File: src/rtl/proctimers_n.sv
// rtl/proctimers_n.sv - multi-channel periodic process timer with sticky ready/overrun flags
module proctimers_n #(
    parameter int num_chan  = 8,
    parameter int cnt_width = 16
) (
    input  logic        clk,
    input  logic        rst_n,
    input  logic        stb,
    input  logic        we,
    input  logic        addr,
    input  logic        tick,
    input  logic [31:0] data_in,
    output logic [31:0] data_out,
    output logic        ack,
    output logic        irq
);

    logic [cnt_width-1:0] period    [num_chan];
    logic [cnt_width-1:0] cnt       [num_chan];
    logic [cnt_width-1:0] period_nx [num_chan];
    logic [cnt_width-1:0] cnt_nx    [num_chan];
    logic [num_chan-1:0]  rdy, ovr, rdy_nx, ovr_nx;

    logic                 cfg_wr, ack_wr, restart_wr;
    logic [4:0]           ch;
    logic [cnt_width-1:0] per;
    logic [num_chan-1:0]  clr;
    logic                 unused_bits;

    assign cfg_wr      = stb & we & ~addr;
    assign ack_wr      = stb & we & addr & ~data_in[31];
    assign restart_wr  = stb & we & addr & data_in[31];
    assign ch          = data_in[20:16];
    assign per         = data_in[cnt_width-1:0];
    assign clr         = data_in[num_chan-1:0] & {num_chan{ack_wr}};
    assign unused_bits = ^data_in;

    // Per-channel next state: a write to a channel beats its tick; an
    // acknowledge in the same cycle as a fire leaves ready set but blocks overrun.
    always_comb begin
        for (int i = 0; i < num_chan; i++) begin
            period_nx[i] = period[i];
            cnt_nx[i]    = cnt[i];
            rdy_nx[i]    = rdy[i] & ~clr[i];
            ovr_nx[i]    = ovr[i] & ~clr[i];
            if (cfg_wr && (ch == 5'(i))) begin
                period_nx[i] = per;
                cnt_nx[i]    = per;
                rdy_nx[i]    = 1'b0;
                ovr_nx[i]    = 1'b0;
            end else if (restart_wr) begin
                cnt_nx[i]    = period[i];
                rdy_nx[i]    = 1'b0;
                ovr_nx[i]    = 1'b0;
            end else if (tick && (period[i] != '0)) begin
                if (cnt[i] == cnt_width'(1)) begin
                    cnt_nx[i] = period[i];
                    rdy_nx[i] = 1'b1;
                    if (rdy[i] && !clr[i]) begin
                        ovr_nx[i] = 1'b1;
                    end
                end else begin
                    cnt_nx[i] = cnt[i] - cnt_width'(1);
                end
            end
        end
    end

    // Channel state registers with synchronous active-low reset.
    always_ff @(posedge clk) begin
        if (!rst_n) begin
            for (int i = 0; i < num_chan; i++) begin
                period[i] <= '0;
                cnt[i]    <= '0;
            end
            rdy <= '0;
            ovr <= '0;
        end else begin
            for (int i = 0; i < num_chan; i++) begin
                period[i] <= period_nx[i];
                cnt[i]    <= cnt_nx[i];
            end
            rdy <= rdy_nx;
            ovr <= ovr_nx;
        end
    end

    // Zero-wait-state read mux; bus reads zero when not selected.
    always_comb begin
        data_out = '0;
        if (stb) begin
            data_out[num_chan-1:0] = addr ? ovr : rdy;
        end
    end

    assign ack = stb;
    assign irq = |rdy;

endmodule

File: config.mk
export PLATFORM = ihp-sg13g2
export DESIGN_NAME = proctimers_n
export DESIGN_NICKNAME = d
export VERILOG_FILES = /design/src/rtl/proctimers_n.sv
export SDC_FILE = /design/constraint.sdc
export NUM_CORES = 1
export LEC_CHECK = 0
export ABC_AREA = 1
export BUFFER_PORTS_ARGS = -buffer_cell sg13g2_buf_2
export CAP_MARGIN = 40
export CORE_UTILIZATION = 49
export DETAILED_ROUTE_END_ITERATION = 10
export HOLD_SLACK_MARGIN = 0.08
export PLACE_DENSITY = 0.76
export REMOVE_ABC_BUFFERS = 1
export SLEW_MARGIN = 30
export SYNTH_ARGS = -nofsm -noshare
export SYNTH_HDL_FRONTEND = slang
export SYNTH_SLANG_ARGS = --single-unit
File: constraint.sdc
create_clock -name clk -period 2.6 [get_ports clk]
set_input_delay 0.65 -clock clk [delete_from_list [all_inputs] [get_ports clk]]
set_output_delay 0.65 -clock clk [all_outputs]
set_load 0.05 [all_outputs]
==> flow_summary.html, run 1 <==
<table>
<tr><th>Metric</th><th>Value</th></tr>
<tr><th colspan="2">Outcome</th></tr>
<tr><td>Outcome</td><td>completed</td></tr>
<tr><th colspan="2">Synth</th></tr>
<tr><td>Post-Syn Area per Cell</td><td>around 14 um2</td></tr>
<tr><td>Yosys warning total</td><td>1</td></tr>
<tr><td>Synthesis-stage register bit count</td><td>roughly 270</td></tr>
<tr><td>Library cell with the largest summed area after synthesis</td><td>sg13g2_dfrbpq_1</td></tr>
<tr><td>Proportion of synthesized chip area in sequential cells</td><td>44.5%</td></tr>
<tr><td>Post-synth design cell area</td><td>29900 um2</td></tr>
<tr><td>Share of the synthesized area in the top cell type</td><td>about 45%</td></tr>
<tr><td>Most numerous cell in the Yosys netlist</td><td>sg13g2_nor2_1</td></tr>
<tr><td>Cells after Synth</td><td>2181</td></tr>
<tr><td>Leading cell types by total area after synthesis</td><td>sg13g2_dfrbpq_1 (45%), sg13g2_a21oi_1 (9.2%), sg13g2_nor2_1 (7.5%), sg13g2_nand2_1 (6.4%), sg13g2_o21ai_1 (6.3%)</td></tr>
<tr><td>Most instantiated cells after synthesis</td><td>sg13g2_nor2_1 (308), sg13g2_a21oi_1 (302), sg13g2_dfrbpq_1 (272), sg13g2_nand2_1 (262), sg13g2_o21ai_1 (209)</td></tr>
<tr><td>Post-synthesis cell type count</td><td>37</td></tr>
<tr><td>Top flip-flop cell by instance count after synthesis</td><td>sg13g2_dfrbpq_1</td></tr>
<tr><th colspan="2">Finish</th></tr>
<tr><td>Diodes inserted</td><td>0</td></tr>
<tr><td>Layout area overhead</td><td>11.9%</td></tr>
<tr><td>Final cell area excluding filler cells</td><td>roughly 33000 um2</td></tr>
<tr><td>Post-layout nets</td><td>2540</td></tr>
<tr><td>Share of the core filled with cells in the final layout</td><td>between 50 and 60%</td></tr>
<tr><td>Fillers</td><td>roughly 3400</td></tr>
<tr><td>Share of layout cells above drive strength 1</td><td>~6.0%</td></tr>
<tr><th colspan="2">Detailed routing</th></tr>
<tr><td>Drt drc</td><td>0</td></tr>
<tr><td>Vias/cell</td><td>6.10</td></tr>
<tr><td>Metal3 wire length</td><td>26600 um</td></tr>
<tr><td>Wire length on Metal2</td><td>31700 um</td></tr>
<tr><td>Number of nets still failing antenna checks after routing</td><td>0</td></tr>
<tr><td>Number of detailed-routing iterations run before antenna repair</td><td>5</td></tr>
<tr><td>Final WL</td><td>62200 um</td></tr>
<tr><td>Vias</td><td>15300</td></tr>
<tr><td>WL/cell</td><td>24.8 um</td></tr>
<tr><td>Iter 0 DRT Violations</td><td>1260</td></tr>
<tr><td>Detail Route Metal4 WL</td><td>3840 um</td></tr>
<tr><th colspan="2">Clock tree</th></tr>
<tr><td>Number of setup buffers added after CTS</td><td>0</td></tr>
<tr><td>Quantity of hold-fixing buffers added after cts</td><td>0</td></tr>
<tr><td>Clock tree sinks</td><td>272</td></tr>
<tr><td>Post-CTS clock slew at the launch and capture registers of the worst setup and hold paths</td><td>30 ps</td></tr>
<tr><td>Resize count post-CTS</td><td>0</td></tr>
<tr><td>TritonCTS Buffers</td><td>43</td></tr>
<tr><td>Root buffer selected by CTS</td><td>sg13g2_buf_8</td></tr>
<tr><td>H-tree Lvls</td><td>3</td></tr>
<tr><td>Clock tree from TritonCTS</td><td>built</td></tr>
<tr><td>Buffer levels on the longest clock path</td><td>3</td></tr>
<tr><td>Clock insertion delay at the later pin of the skew report</td><td>approximately 310 ps</td></tr>
<tr><th colspan="2">Pwr</th></tr>
<tr><td>Peak supply drop</td><td>~6.6 mV</td></tr>
<tr><td>Leakage power</td><td>1850 nW</td></tr>
<tr><td>Power density relative to cell area</td><td>~320 nW/um2</td></tr>
<tr><th colspan="2">Run</th></tr>
<tr><td># Max-Cap Violations</td><td>0</td></tr>
<tr><th colspan="2">Floorplan</th></tr>
<tr><td>Count of inserted tapcells</td><td>0</td></tr>
<tr><td>Floorplan row count</td><td>between 60 and 70</td></tr>
<tr><td>DIE AREA</td><td>79600 um2</td></tr>
<tr><td>Core Region</td><td>approximately 60000 um2</td></tr>
<tr><td>Ports</td><td>72</td></tr>
<tr><td>Die span in x</td><td>282 um</td></tr>
<tr><td>Initial cell density of the core</td><td>49.4%</td></tr>
<tr><td>Die Y</td><td>~280 um</td></tr>
<tr><th colspan="2">Critical path</th></tr>
<tr><td>CP cell instances</td><td>buf_2 -&gt; nand2_2 -&gt; nor3_2 -&gt; nand3b_1 -&gt; nor2b_1 -&gt; nor2_1 -&gt; nand2_1 -&gt; inv_4 -&gt; buf_1 -&gt; a221oi_1 -&gt; a21oi_1</td></tr>
<tr><td>Kind of critical path</td><td>in -&gt; reg</td></tr>
<tr><td>Worst path depth</td><td>11</td></tr>
<tr><td>Register-to-register setup slack</td><td>890 ps</td></tr>
<tr><td>Startpoint type of the worst setup path</td><td>input pin</td></tr>
<tr><td>CP max FO</td><td>8</td></tr>
<tr><td>Startpoint of the lowest-slack register-to-register path</td><td>period[1][24]$_SDFFE_PN0P_</td></tr>
<tr><td>Worst endpoint data arrival time</td><td>~2300 ps</td></tr>
<tr><td>Bufs and invs on worst path</td><td>3</td></tr>
<tr><td>Required time at the worst-slack endpoint</td><td>2780 ps</td></tr>
<tr><td>Critical-path cell with the highest stage delay</td><td>sg13g2_nor2b_1</td></tr>
<tr><td>Capturing element type of the critical path</td><td>register</td></tr>
<tr><td>Critical Path Source</td><td>stb</td></tr>
<tr><td>RR Endpoint</td><td>cnt[1][29]$_SDFFE_PN0P_</td></tr>
<tr><td>Endpoint of the worst setup timing path</td><td>cnt[1][41]$_SDFFE_PN0P_</td></tr>
<tr><td>R2r worst-path depth</td><td>6</td></tr>
<tr><td>CP delay by family, top</td><td>simple AND/OR/NAND/NOR gates</td></tr>
<tr><td>Max incr delay on CP</td><td>260 ps</td></tr>
<tr><th colspan="2">Global routing</th></tr>
<tr><td>GRT Util Overall</td><td>10.0%</td></tr>
<tr><td>Via count of the first global-routing pass</td><td>14500</td></tr>
<tr><td>Pin count of the biggest net entering global routing</td><td>9</td></tr>
<tr><td>Gr ovfl total</td><td>0</td></tr>
<tr><td>Wire length of the first global-routing pass</td><td>96700 um</td></tr>
<tr><td>Number of antenna violations at the first check in global routing</td><td>0</td></tr>
<tr><th colspan="2">Placement</th></tr>
<tr><td>Area after detailed placement</td><td>31500 um2</td></tr>
<tr><td>Final RePlAce weighted congestion</td><td>roughly 0.50</td></tr>
<tr><td>HPWL Detailed</td><td>48400 um</td></tr>
<tr><td>Port Buffers</td><td>37</td></tr>
<tr><td>Placement-stage worst setup slack</td><td>168 ps</td></tr>
<tr><th colspan="2">STA</th></tr>
<tr><td>Worst clock skew on the final layout</td><td>7.95 ps</td></tr>
<tr><td>Tightest Pin Transition</td><td>486 ps</td></tr>
<tr><td>Minimum clock period</td><td>2170 ps</td></tr>
<tr><td>Number of failing setup endpoints in the final timing report</td><td>0</td></tr>
<tr><td>Max-slew violations</td><td>0</td></tr>
<tr><td>Setup repair after global routing missed its margin</td><td>false</td></tr>
<tr><td>Number of max-fanout violations in the final report</td><td>0</td></tr>
<tr><td>Relative slew slack</td><td>about four fifths</td></tr>
<tr><td>Fmax</td><td>461 MHz</td></tr>
<tr><td>Final clock period utilization by the worst path</td><td>83.4%</td></tr>
<tr><td>Setup tns final</td><td>0 ps</td></tr>
<tr><td>Slack of the critical path</td><td>between 400 and 500 ps</td></tr>
<tr><td>Final-report hold violation count</td><td>0</td></tr>
<tr><th colspan="2">Hold path</th></tr>
<tr><td>Hold crit path type</td><td>reg -&gt; reg</td></tr>
</table>
cell usage in the layout (no fill, tap or decap), types with 9 or more instances in the layout:
cell type        count
sg13g2_a221oi_1     26
sg13g2_and3_1       27
sg13g2_nor2_1      308
sg13g2_nand4_1      21
sg13g2_dfrbpq_1    272
sg13g2_and2_1       12
sg13g2_nor2_2       19
sg13g2_nor4_1       54
sg13g2_buf_1       151
sg13g2_inv_2        11
sg13g2_tielo        24
sg13g2_nand2b_1     40
sg13g2_tiehi       272
sg13g2_nand2_2      11
sg13g2_nor2b_1      39
sg13g2_nand3_1      40
sg13g2_o21ai_1     209
sg13g2_buf_2        38
sg13g2_xnor2_1      25
sg13g2_a21oi_1     302
sg13g2_inv_1       170
sg13g2_nand2_1     262
sg13g2_a21o_1       16
sg13g2_nor3_1       67
sg13g2_buf_16       40
sg13g2_buf_8         9
cell type report:
class	count	area, um2	share of cell area [%]
Multi-Input combinational cell	1511	13500	40.2
Sequential cell	272	13300	39.8
Tie cell	296	2150	6.41
Clock buffer	49	2030	6.05
Timing Repair Buffer	189	1440	4.30
Inverter	189	1100	3.28
registers in the layout (all words and copies together), names as in the netlist:
name and count:
rdy 8, ovr 8, cnt 128, period 128
cell families after synthesis:
group | synth area share (%)
AOI/OAI and AO/OA | 17.8
and+or+nand+nor | 25.8
other | 0.0485
buffers and inverters | 10.5
DFF | 44.5
xor gates and xnor gates | 1.36
stage by stage:
stage               power, mW  hold WS [ps]  cells
finish                   10.7           302   2506
floorplan                6.67           271   2268
detailed placement       6.98           299   2457
global route             11.0           317   2506
CTS                      10.7           307   2506
global placement         6.94           293   2457
tightest hold or removal path: stages (launching register included):
cell             delay (ps)
sg13g2_dfrbpq_1         160
sg13g2_inv_1             40
sg13g2_a21oi_1           60
report_power, final:
group / internal, mW / switching, mW
registers: 5.82 / 0.0706
clock network: 2.48 / 1.27
logic: 0.358 / 0.717
total: 8.65 / 2.06
worst min path at each step:
stage,startpoint,slack (ps),endpoint,cells past startpoint
floorplan,cnt[0][63]$_SDFFE_PN0P_,270,cnt[0][63]$_SDFFE_PN0P_,2
global placement,ovr[4]$_SDFF_PP0_,290,ovr[4]$_SDFF_PP0_,2
detailed placement,ovr[4]$_SDFF_PP0_,300,ovr[4]$_SDFF_PP0_,2
CTS,ovr[0]$_SDFF_PP0_,310,ovr[0]$_SDFF_PP0_,2
global route,ovr[0]$_SDFF_PP0_,320,ovr[0]$_SDFF_PP0_,2
finish,ovr[2]$_SDFF_PP0_,300,ovr[2]$_SDFF_PP0_,2
routing by layer:
metal | track usage [%] | up-vias | part of all wire [%]
Metal5 | 0 | - | 0.066
Metal4 | 0.562 | 5 | 6.2
Metal3 | 15.3 | 585 | 43
Metal2 | 25.4 | 6942 | 51
Metal1 | - | 7756 | -
(Power assumes the default switching activity.)
==> run 2, diff against run 1 <==
- PLACE_DENSITY: 0.76 -> 0.79
- clock period: 2.6 -> 1.8 ns (I/O delays scaled with it)
==> run 2 against run 1 <==
  * Non-clock buffer count increased by 177
  * Critical path depth down 5
  * Largest power group unchanged
  * Wire length is 6.8% higher
==> flow_summary.html, run 2 (same netlist as run 1, synthesis figures left out) <==
<table>
<tr><th>Metric</th><th>Value</th></tr>
<tr><th colspan="2">Critical path</th></tr>
<tr><td>Capturing element type of the critical path</td><td>output port (was register)</td></tr>
<tr><td>CP delay by family, top</td><td>buffers and inverters (was simple AND/OR/NAND/NOR gates)</td></tr>
<tr><td>Register-to-register setup slack</td><td>260 ps (was 890 ps)</td></tr>
<tr><td>Bufs and invs on worst path</td><td>4 (was 3)</td></tr>
<tr><td>CP max FO</td><td>8 (unchanged)</td></tr>
<tr><td>Critical-path cell with the highest stage delay</td><td>sg13g2_buf_2 (was sg13g2_nor2b_1)</td></tr>
<tr><td>Max incr delay on CP</td><td>190 ps (was 260 ps)</td></tr>
<tr><td>CP cell instances</td><td>buf_2 -&gt; buf_1 -&gt; buf_2 -&gt; o21ai_1 -&gt; a21oi_2 -&gt; buf_4 (was buf_2 -&gt; nand2_2 -&gt; nor3_2 -&gt; nand3b_1 -&gt; nor2b_1 -&gt; nor2_1 -&gt; nand2_1 -&gt; inv_4 -&gt; buf_1 -&gt; a221oi_1 -&gt; a21oi_1)</td></tr>
<tr><td>Required time at the worst-slack endpoint</td><td>1350 ps (was 2780 ps)</td></tr>
<tr><td>Crit path top cell by count</td><td>sg13g2_buf_2</td></tr>
<tr><td>Worst endpoint data arrival time</td><td>1310 ps (was 2340 ps)</td></tr>
<tr><td>Startpoint type of the worst setup path</td><td>input pin (unchanged)</td></tr>
<tr><td>Kind of critical path</td><td>in -&gt; out (was in -&gt; reg)</td></tr>
<tr><th colspan="2">Placement</th></tr>
<tr><td>Final RePlAce weighted congestion</td><td>0.496 (was 0.498)</td></tr>
<tr><td>Port Buffers</td><td>37 (unchanged)</td></tr>
<tr><td>HPWL Detailed</td><td>51300 um (was 48400 um)</td></tr>
<tr><th colspan="2">Finish</th></tr>
<tr><td>Commonest non-fill, non-tap cells in the layout</td><td>sg13g2_nor2_1 (308), sg13g2_a21oi_1 (299), sg13g2_dfrbpq_1 (272), sg13g2_tiehi (272), sg13g2_nand2_1 (262) (was sg13g2_nor2_1 (308), sg13g2_a21oi_1 (302), sg13g2_dfrbpq_1 (272), sg13g2_tiehi (272), sg13g2_nand2_1 (262))</td></tr>
<tr><td>Seq. cell area</td><td>13300 um2 (unchanged)</td></tr>
<tr><td>Multi-input gate area</td><td>13500 um2 (about the same)</td></tr>
<tr><td>Share of layout cells above drive strength 1</td><td>9.17% (was 6.03%)</td></tr>
<tr><td>Layout area overhead</td><td>18.1% (was 11.9%)</td></tr>
<tr><td>Commonest non-fill, non-tap cell in the layout</td><td>sg13g2_nor2_1 (unchanged)</td></tr>
<tr><td>Post-layout nets</td><td>2717 (was 2540)</td></tr>
<tr><td>Share of the core filled with cells in the final layout</td><td>58.3% (was 55.3%)</td></tr>
<tr><td>Diodes inserted</td><td>0 (unchanged)</td></tr>
<tr><td>Fillers</td><td>3286 (was 3378)</td></tr>
<tr><td>Leading registers by flop count</td><td>cnt (128), period (128) (unchanged)</td></tr>
<tr><th colspan="2">Floorplan</th></tr>
<tr><td>Die span in x</td><td>282 um (unchanged)</td></tr>
<tr><td>Floorplan row count</td><td>65 (unchanged)</td></tr>
<tr><td>Ports</td><td>72 (unchanged)</td></tr>
<tr><td>DIE AREA</td><td>79600 um2 (unchanged)</td></tr>
<tr><td>Count of inserted tapcells</td><td>0 (unchanged)</td></tr>
<tr><td>Core Region</td><td>60600 um2 (unchanged)</td></tr>
<tr><td>Die Y</td><td>282 um (unchanged)</td></tr>
<tr><td>Initial cell density of the core</td><td>49.4% (unchanged)</td></tr>
<tr><th colspan="2">Outcome</th></tr>
<tr><td>Outcome</td><td>completed (unchanged)</td></tr>
<tr><th colspan="2">Clock tree</th></tr>
<tr><td>Clock tree from TritonCTS</td><td>built (unchanged)</td></tr>
<tr><td>Clock tree sinks</td><td>272 (unchanged)</td></tr>
<tr><td>Post-CTS clock slew at the launch and capture registers of the worst setup and hold paths</td><td>30 ps (about the same)</td></tr>
<tr><td>TritonCTS Buffers</td><td>43 (unchanged)</td></tr>
<tr><td>H-tree Lvls</td><td>3 (unchanged)</td></tr>
<tr><td>Quantity of hold-fixing buffers added after cts</td><td>0 (unchanged)</td></tr>
<tr><td>Resize count post-CTS</td><td>1 (was 0)</td></tr>
<tr><td>Buffer levels on the longest clock path</td><td>3 (unchanged)</td></tr>
<tr><td>Number of setup buffers added after CTS</td><td>0 (unchanged)</td></tr>
<tr><td>Clock insertion delay at the later pin of the skew report</td><td>300 ps (was 310 ps)</td></tr>
<tr><td>Root buffer selected by CTS</td><td>sg13g2_buf_8 (unchanged)</td></tr>
<tr><th colspan="2">STA</th></tr>
<tr><td>Minimum clock period</td><td>1760 ps</td></tr>
<tr><td>Final clock period utilization by the worst path</td><td>just under 100%</td></tr>
<tr><td>Fmax</td><td>569 MHz</td></tr>
<tr><td>Final-report hold violation count</td><td>0 (unchanged)</td></tr>
<tr><td>Final Hold Slack</td><td>302 ps (about the same)</td></tr>
<tr><td>Setup repair after global routing missed its margin</td><td>false (unchanged)</td></tr>
<tr><td>Number of failing setup endpoints in the final timing report</td><td>0 (unchanged)</td></tr>
<tr><td>Worst clock skew on the final layout</td><td>9.29 ps (was 7.95 ps)</td></tr>
<tr><td>Number of max-fanout violations in the final report</td><td>0 (unchanged)</td></tr>
<tr><td>Tightest Pin Transition</td><td>369 ps (was 486 ps)</td></tr>
<tr><td>Max-slew violations</td><td>0 (unchanged)</td></tr>
<tr><td>Relative slew slack</td><td>85.3% (was 80.6%)</td></tr>
<tr><td>Setup tns final</td><td>0 ps (unchanged)</td></tr>
<tr><th colspan="2">Detailed routing</th></tr>
<tr><td>Number of nets still failing antenna checks after routing</td><td>0 (unchanged)</td></tr>
<tr><td>Drt drc</td><td>0 (unchanged)</td></tr>
<tr><td>Final WL</td><td>66500 um (was 62200 um)</td></tr>
<tr><td>WL/cell</td><td>24.8 um (about the same)</td></tr>
<tr><td>Vias</td><td>16400 (was 15300)</td></tr>
<tr><td>Vias/cell</td><td>6.10 (about the same)</td></tr>
<tr><td>Number of detailed-routing iterations run before antenna repair</td><td>5 (unchanged)</td></tr>
<tr><td>Iter 0 DRT Violations</td><td>1042 (was 1260)</td></tr>
<tr><th colspan="2">Global routing</th></tr>
<tr><td>GRT Util Overall</td><td>10.7% (was 10.0%)</td></tr>
<tr><td>Gr ovfl total</td><td>0 (unchanged)</td></tr>
<tr><td>Pin count of the biggest net entering global routing</td><td>9 (unchanged)</td></tr>
<tr><td>Via count of the first global-routing pass</td><td>15500 (was 14500)</td></tr>
<tr><td>Wire length of the first global-routing pass</td><td>103000 um (was 96700 um)</td></tr>
<tr><td>Number of antenna violations at the first check in global routing</td><td>0 (unchanged)</td></tr>
<tr><th colspan="2">Pwr</th></tr>
<tr><td>Peak supply drop</td><td>12.9 mV (was 6.61 mV)</td></tr>
<tr><td>Leakage power</td><td>1760 nW (was 1850 nW)</td></tr>
<tr><td>Power density relative to cell area</td><td>441 nW/um2 (was 320 nW/um2)</td></tr>
<tr><td>Post-layout total power</td><td>15.6 mW (was 10.7 mW)</td></tr>
<tr><th colspan="2">Run</th></tr>
<tr><td># Max-Cap Violations</td><td>0 (unchanged)</td></tr>
<tr><th colspan="2">Hold path</th></tr>
<tr><td>Hold crit path type</td><td>reg -&gt; reg (unchanged)</td></tr>
</table>
[run 2: cell types whose count changed in the layout (fill, tap and decap cells not counted), sizes merged]
cell / previous run / this run
buf: 238 / 415
[run 2: final cells by class]
cell class	count	area share, %
tie	296	6.07
clock buffer	49	5.73
multi-input combinational	1511	38.1
inverter	189	3.11
timing repair buffer	366	9.31
sequential	272	37.7
[run 2: path summary, 6_finish.rpt]
check                                        startpoint                       to  cells past startpoint
worst max-delay path                               addr              data_out[4]                      6
worst max register to register  cnt[1][48]$_SDFFE_PN0P_  cnt[1][57]$_SDFFE_PN0P_                      9
worst min-delay path                  ovr[7]$_SDFF_PP0_        ovr[7]$_SDFF_PP0_                      2
worst min register to register        ovr[7]$_SDFF_PP0_        ovr[7]$_SDFF_PP0_                      2
[run 2: worst register-to-register path, stage by stage, from the launching register on]
cell,delay [ps]
sg13g2_dfrbpq_1,230
sg13g2_nor3_1,180
sg13g2_nand2b_1,110
sg13g2_buf_1,120
sg13g2_nor3_1,210
sg13g2_nand2_1,120
sg13g2_nor2_1,140
sg13g2_xor2_1,140
sg13g2_nand2_1,60
sg13g2_a21oi_1,100
[run 2: report_power, final]
part           switching (mW)  internal [mW]
sequential              0.104           8.40
clock                    1.84           3.58
combinational            1.08          0.579
[run 2: stage by stage]
step                area, um2  worst slack [ps]  instances
floorplan               30000              -473       2268
global placement        33300             -92.9       2634
detailed placement      33300              -128       2634
CTS                     35300              18.3       2683
global route            35400              4.30       2683
finish                  35400              41.2       2683
[run 2: routing by layer]
metal / track usage (%) / vias to the layer above / wire [um]
Metal3: 15.9 / 803 / 27900
Metal1: - / 8118 / -
Metal4: 0.681 / 13 / 5470
Metal2: 27.6 / 7432 / 33000
Metal5: 0 / - / 93
==> run 3, diff against run 2 <==
- BUFFER_PORTS_ARGS: -buffer_cell sg13g2_buf_2 -> -buffer_cell sg13g2_buf_4
==> run 3 against run 2 <==
  * First-iteration DRC count rose by 17%
  * Setup slack improved by 46 ps
  * Register-to-register slack got worse by 40 ps
  * Clock power increased by 0.7%
  * Hold slack worse by 7.3 ps
  * Cell area fell by 2.5%
  * Die area stayed put
==> flow_summary.html, run 3 (same netlist as run 1, synthesis figures left out) <==
<table>
<tr><th>Metric</th><th>Value</th></tr>
<tr><th colspan="2">Detailed routing</th></tr>
<tr><td>Number of nets still failing antenna checks after routing</td><td>0 (unchanged)</td></tr>
<tr><td>Drt drc</td><td>0 (unchanged)</td></tr>
<tr><td>Vias/cell</td><td>6.16 (was 6.10)</td></tr>
<tr><td>Iter 0 DRT Violations</td><td>1214 (was 1042)</td></tr>
<tr><td>Detail Route Metal4 WL</td><td>4270 um (was 5470 um)</td></tr>
<tr><td>Number of detailed-routing iterations run before antenna repair</td><td>5 (unchanged)</td></tr>
<tr><td>Vias</td><td>15800 (was 16400)</td></tr>
<tr><td>Final WL</td><td>65600 um (was 66500 um)</td></tr>
<tr><td>WL/cell</td><td>25.5 um (was 24.8 um)</td></tr>
<tr><td>Metal3 wire length</td><td>27200 um (was 27900 um)</td></tr>
<tr><td>Wire length on Metal2</td><td>34000 um (was 33000 um)</td></tr>
<tr><th colspan="2">Finish</th></tr>
<tr><td>Post-layout nets</td><td>2602 (was 2717)</td></tr>
<tr><td>Diodes inserted</td><td>0 (unchanged)</td></tr>
<tr><td>Layout area overhead</td><td>15.2% (was 18.1%)</td></tr>
<tr><td>Commonest non-fill, non-tap cells in the layout</td><td>sg13g2_nor2_1 (308), sg13g2_a21oi_1 (301), sg13g2_dfrbpq_1 (272), sg13g2_tiehi (272), sg13g2_nand2_1 (262) (was sg13g2_nor2_1 (308), sg13g2_a21oi_1 (299), sg13g2_dfrbpq_1 (272), sg13g2_tiehi (272), sg13g2_nand2_1 (262))</td></tr>
<tr><td>Fillers</td><td>3324 (was 3286)</td></tr>
<tr><td>Share of layout cells above drive strength 1</td><td>7.94% (was 9.17%)</td></tr>
<tr><td>Multi-input gate area</td><td>13500 um2 (about the same)</td></tr>
<tr><td>Commonest non-fill, non-tap cell in the layout</td><td>sg13g2_nor2_1 (unchanged)</td></tr>
<tr><td>Leading registers by flop count</td><td>cnt (128), period (128) (unchanged)</td></tr>
<tr><td>Seq. cell area</td><td>13300 um2 (unchanged)</td></tr>
<tr><td>Share of the core filled with cells in the final layout</td><td>56.9% (was 58.3%)</td></tr>
<tr><th colspan="2">Critical path</th></tr>
<tr><td>Max incr delay on CP</td><td>180 ps (was 190 ps)</td></tr>
<tr><td>Kind of critical path</td><td>in -&gt; out (unchanged)</td></tr>
<tr><td>CP delay by family, top</td><td>buffers and inverters (unchanged)</td></tr>
<tr><td>Capturing element type of the critical path</td><td>output port (unchanged)</td></tr>
<tr><td>Critical Path Source</td><td>stb (was addr)</td></tr>
<tr><td>Critical-path cell with the highest stage delay</td><td>sg13g2_buf_1 (was sg13g2_buf_2)</td></tr>
<tr><td>Register-to-register setup slack</td><td>220 ps (was 260 ps)</td></tr>
<tr><td>Bufs and invs on worst path</td><td>4 (unchanged)</td></tr>
<tr><td>R2r worst-path depth</td><td>9 (unchanged)</td></tr>
<tr><td>CP cell instances</td><td>buf_4 -&gt; buf_1 -&gt; buf_1 -&gt; o21ai_1 -&gt; a21oi_1 -&gt; buf_4 (was buf_2 -&gt; buf_1 -&gt; buf_2 -&gt; o21ai_1 -&gt; a21oi_2 -&gt; buf_4)</td></tr>
<tr><td>RR Endpoint</td><td>cnt[1][57]$_SDFFE_PN0P_ (unchanged)</td></tr>
<tr><td>Startpoint of the lowest-slack register-to-register path</td><td>cnt[1][48]$_SDFFE_PN0P_ (unchanged)</td></tr>
<tr><td>CP max FO</td><td>6 (was 8)</td></tr>
<tr><td>Worst endpoint data arrival time</td><td>1260 ps (was 1310 ps)</td></tr>
<tr><td>Startpoint type of the worst setup path</td><td>input pin (unchanged)</td></tr>
<tr><td>Required time at the worst-slack endpoint</td><td>1350 ps (about the same)</td></tr>
<tr><th colspan="2">Clock tree</th></tr>
<tr><td>Number of setup buffers added after CTS</td><td>0 (unchanged)</td></tr>
<tr><td>H-tree Lvls</td><td>3 (unchanged)</td></tr>
<tr><td>Buffer levels on the longest clock path</td><td>3 (unchanged)</td></tr>
<tr><td>Post-CTS clock slew at the launch and capture registers of the worst setup and hold paths</td><td>20 ps (was 30 ps)</td></tr>
<tr><td>TritonCTS Buffers</td><td>43 (unchanged)</td></tr>
<tr><td>Clock tree from TritonCTS</td><td>built (unchanged)</td></tr>
<tr><td>Clock tree sinks</td><td>272 (unchanged)</td></tr>
<tr><td>Clock insertion delay at the later pin of the skew report</td><td>310 ps (was 300 ps)</td></tr>
<tr><td>Root buffer selected by CTS</td><td>sg13g2_buf_8 (unchanged)</td></tr>
<tr><th colspan="2">STA</th></tr>
<tr><td>Final Hold Slack</td><td>295 ps (was 302 ps)</td></tr>
<tr><td>Max-slew violations</td><td>0 (unchanged)</td></tr>
<tr><td>Fmax</td><td>584 MHz (was 569 MHz)</td></tr>
<tr><td>Number of failing setup endpoints in the final timing report</td><td>0 (unchanged)</td></tr>
<tr><td>Final clock period utilization by the worst path</td><td>95.1% (was 97.7%)</td></tr>
<tr><td>Final-report hold violation count</td><td>0 (unchanged)</td></tr>
<tr><td>Minimum clock period</td><td>1710 ps (was 1760 ps)</td></tr>
<tr><td>Tightest Pin Transition</td><td>408 ps (was 369 ps)</td></tr>
<tr><td>Number of max-fanout violations in the final report</td><td>0 (unchanged)</td></tr>
<tr><td>Setup repair after global routing missed its margin</td><td>false (unchanged)</td></tr>
<tr><td>Relative slew slack</td><td>83.7% (was 85.3%)</td></tr>
<tr><td>Worst clock skew on the final layout</td><td>8.60 ps (was 9.29 ps)</td></tr>
<tr><th colspan="2">Floorplan</th></tr>
<tr><td>Initial cell density of the core</td><td>49.4% (unchanged)</td></tr>
<tr><td>Die Y</td><td>282 um (unchanged)</td></tr>
<tr><td>DIE AREA</td><td>79600 um2 (unchanged)</td></tr>
<tr><td>Count of inserted tapcells</td><td>0 (unchanged)</td></tr>
<tr><td>Core Region</td><td>60600 um2 (unchanged)</td></tr>
<tr><td>Ports</td><td>72 (unchanged)</td></tr>
<tr><td>Die span in x</td><td>282 um (unchanged)</td></tr>
<tr><td>Floorplan row count</td><td>65 (unchanged)</td></tr>
<tr><th colspan="2">Hold path</th></tr>
<tr><td>Endpoint, Worst Hold</td><td>ovr[0]$_SDFF_PP0_ (was ovr[7]$_SDFF_PP0_)</td></tr>
<tr><td>Startpoint of the worst hold path</td><td>ovr[0]$_SDFF_PP0_ (was ovr[7]$_SDFF_PP0_)</td></tr>
<tr><td>Hold crit path type</td><td>reg -&gt; reg (unchanged)</td></tr>
<tr><td>Hold Path Stages</td><td>2 (unchanged)</td></tr>
<tr><th colspan="2">Placement</th></tr>
<tr><td>Final RePlAce weighted congestion</td><td>0.488 (was 0.496)</td></tr>
<tr><td>Port Buffers</td><td>37 (unchanged)</td></tr>
<tr><td>HPWL Detailed</td><td>50300 um (was 51300 um)</td></tr>
<tr><th colspan="2">Global routing</th></tr>
<tr><td>GRT Util Overall</td><td>10.6% (was 10.7%)</td></tr>
<tr><td>Pin count of the biggest net entering global routing</td><td>9 (unchanged)</td></tr>
<tr><td>Via count of the first global-routing pass</td><td>15100 (was 15500)</td></tr>
<tr><td>Wire length of the first global-routing pass</td><td>102000 um (was 103000 um)</td></tr>
<tr><td>Number of antenna violations at the first check in global routing</td><td>0 (unchanged)</td></tr>
<tr><td>Gr ovfl total</td><td>0 (unchanged)</td></tr>
<tr><th colspan="2">Pwr</th></tr>
<tr><td>Peak supply drop</td><td>13.1 mV (was 12.9 mV)</td></tr>
<tr><td>Post-layout total power</td><td>15.6 mW (about the same)</td></tr>
<tr><td>Power density relative to cell area</td><td>452 nW/um2 (was 441 nW/um2)</td></tr>
<tr><td>Leakage power</td><td>1800 nW (was 1760 nW)</td></tr>
<tr><th colspan="2">Outcome</th></tr>
<tr><td>Outcome</td><td>completed (unchanged)</td></tr>
<tr><th colspan="2">Run</th></tr>
<tr><td># Max-Cap Violations</td><td>0 (unchanged)</td></tr>
</table>
[run 3: cell count changes in the layout (fill, tap and decap cells not counted), sizes merged]
cell | previous run | this run
buf | 415 | 300
[run 3: worst max-delay path by stage]
stage | to | slack (ps) | cells past startpoint
final | data_out[6] | 90 | 6
after detailed placement | cnt[1][46]$_SDFFE_PN0P_ | -190 | 12
after global placement | cnt[1][46]$_SDFFE_PN0P_ | -100 | 12
after CTS | data_out[6] | 60 | 6
after global routing | data_out[6] | 20 | 6
after floorplan | cnt[0][38]$_SDFFE_PN0P_ | -470 | 9
[run 3: routing by layer]
metal   up-vias  GRT usage [%]  part of all wire (%)
Metal4       10          0.340                   6.5
Metal1     7884              -                     -
Metal3      629           15.3                    42
Metal2     7299           28.1                    52
Metal5        -              0                  0.13
[run 3: area by class of cell]
type / instances / area share (%)
Clock buffer: 49 / 5.88
Sequential cell: 272 / 38.6
Timing Repair Buffer: 251 / 7.04
Inverter: 189 / 3.19
Multi-Input combinational cell: 1511 / 39.0
Tie cell: 296 / 6.23
[run 3: report_power, final]
part | internal [mW] | switching (mW)
Sequential | 8.40 | 0.105
Combinational | 0.569 | 1.07
Clock | 3.58 | 1.88
[run 3: stage by stage]
stage                     setup TNS [ps]  std cells  area (um2)  setup slack (ps)
after floorplan                   -58770       2268       30000              -473
after global placement             -2160       2519       32500              -100
after detailed placement           -5630       2519       32500              -194
after CTS                              0       2568       34500              60.6
after global routing                   0       2568       34500              18.6
final                                  0       2568       34500              87.6
[run 3: what timing repair did]
item | in CTS | in global routing
setup endpoints to repair | 0 | 14
resized for setup | 0 | 2
hold buffers | 0 | 0
[run 3: tightest hold or removal path, cell delays in order (launching register included)]
cell	delay, ps
sg13g2_dfrbpq_1	160
sg13g2_inv_1	40
sg13g2_a21oi_1	60
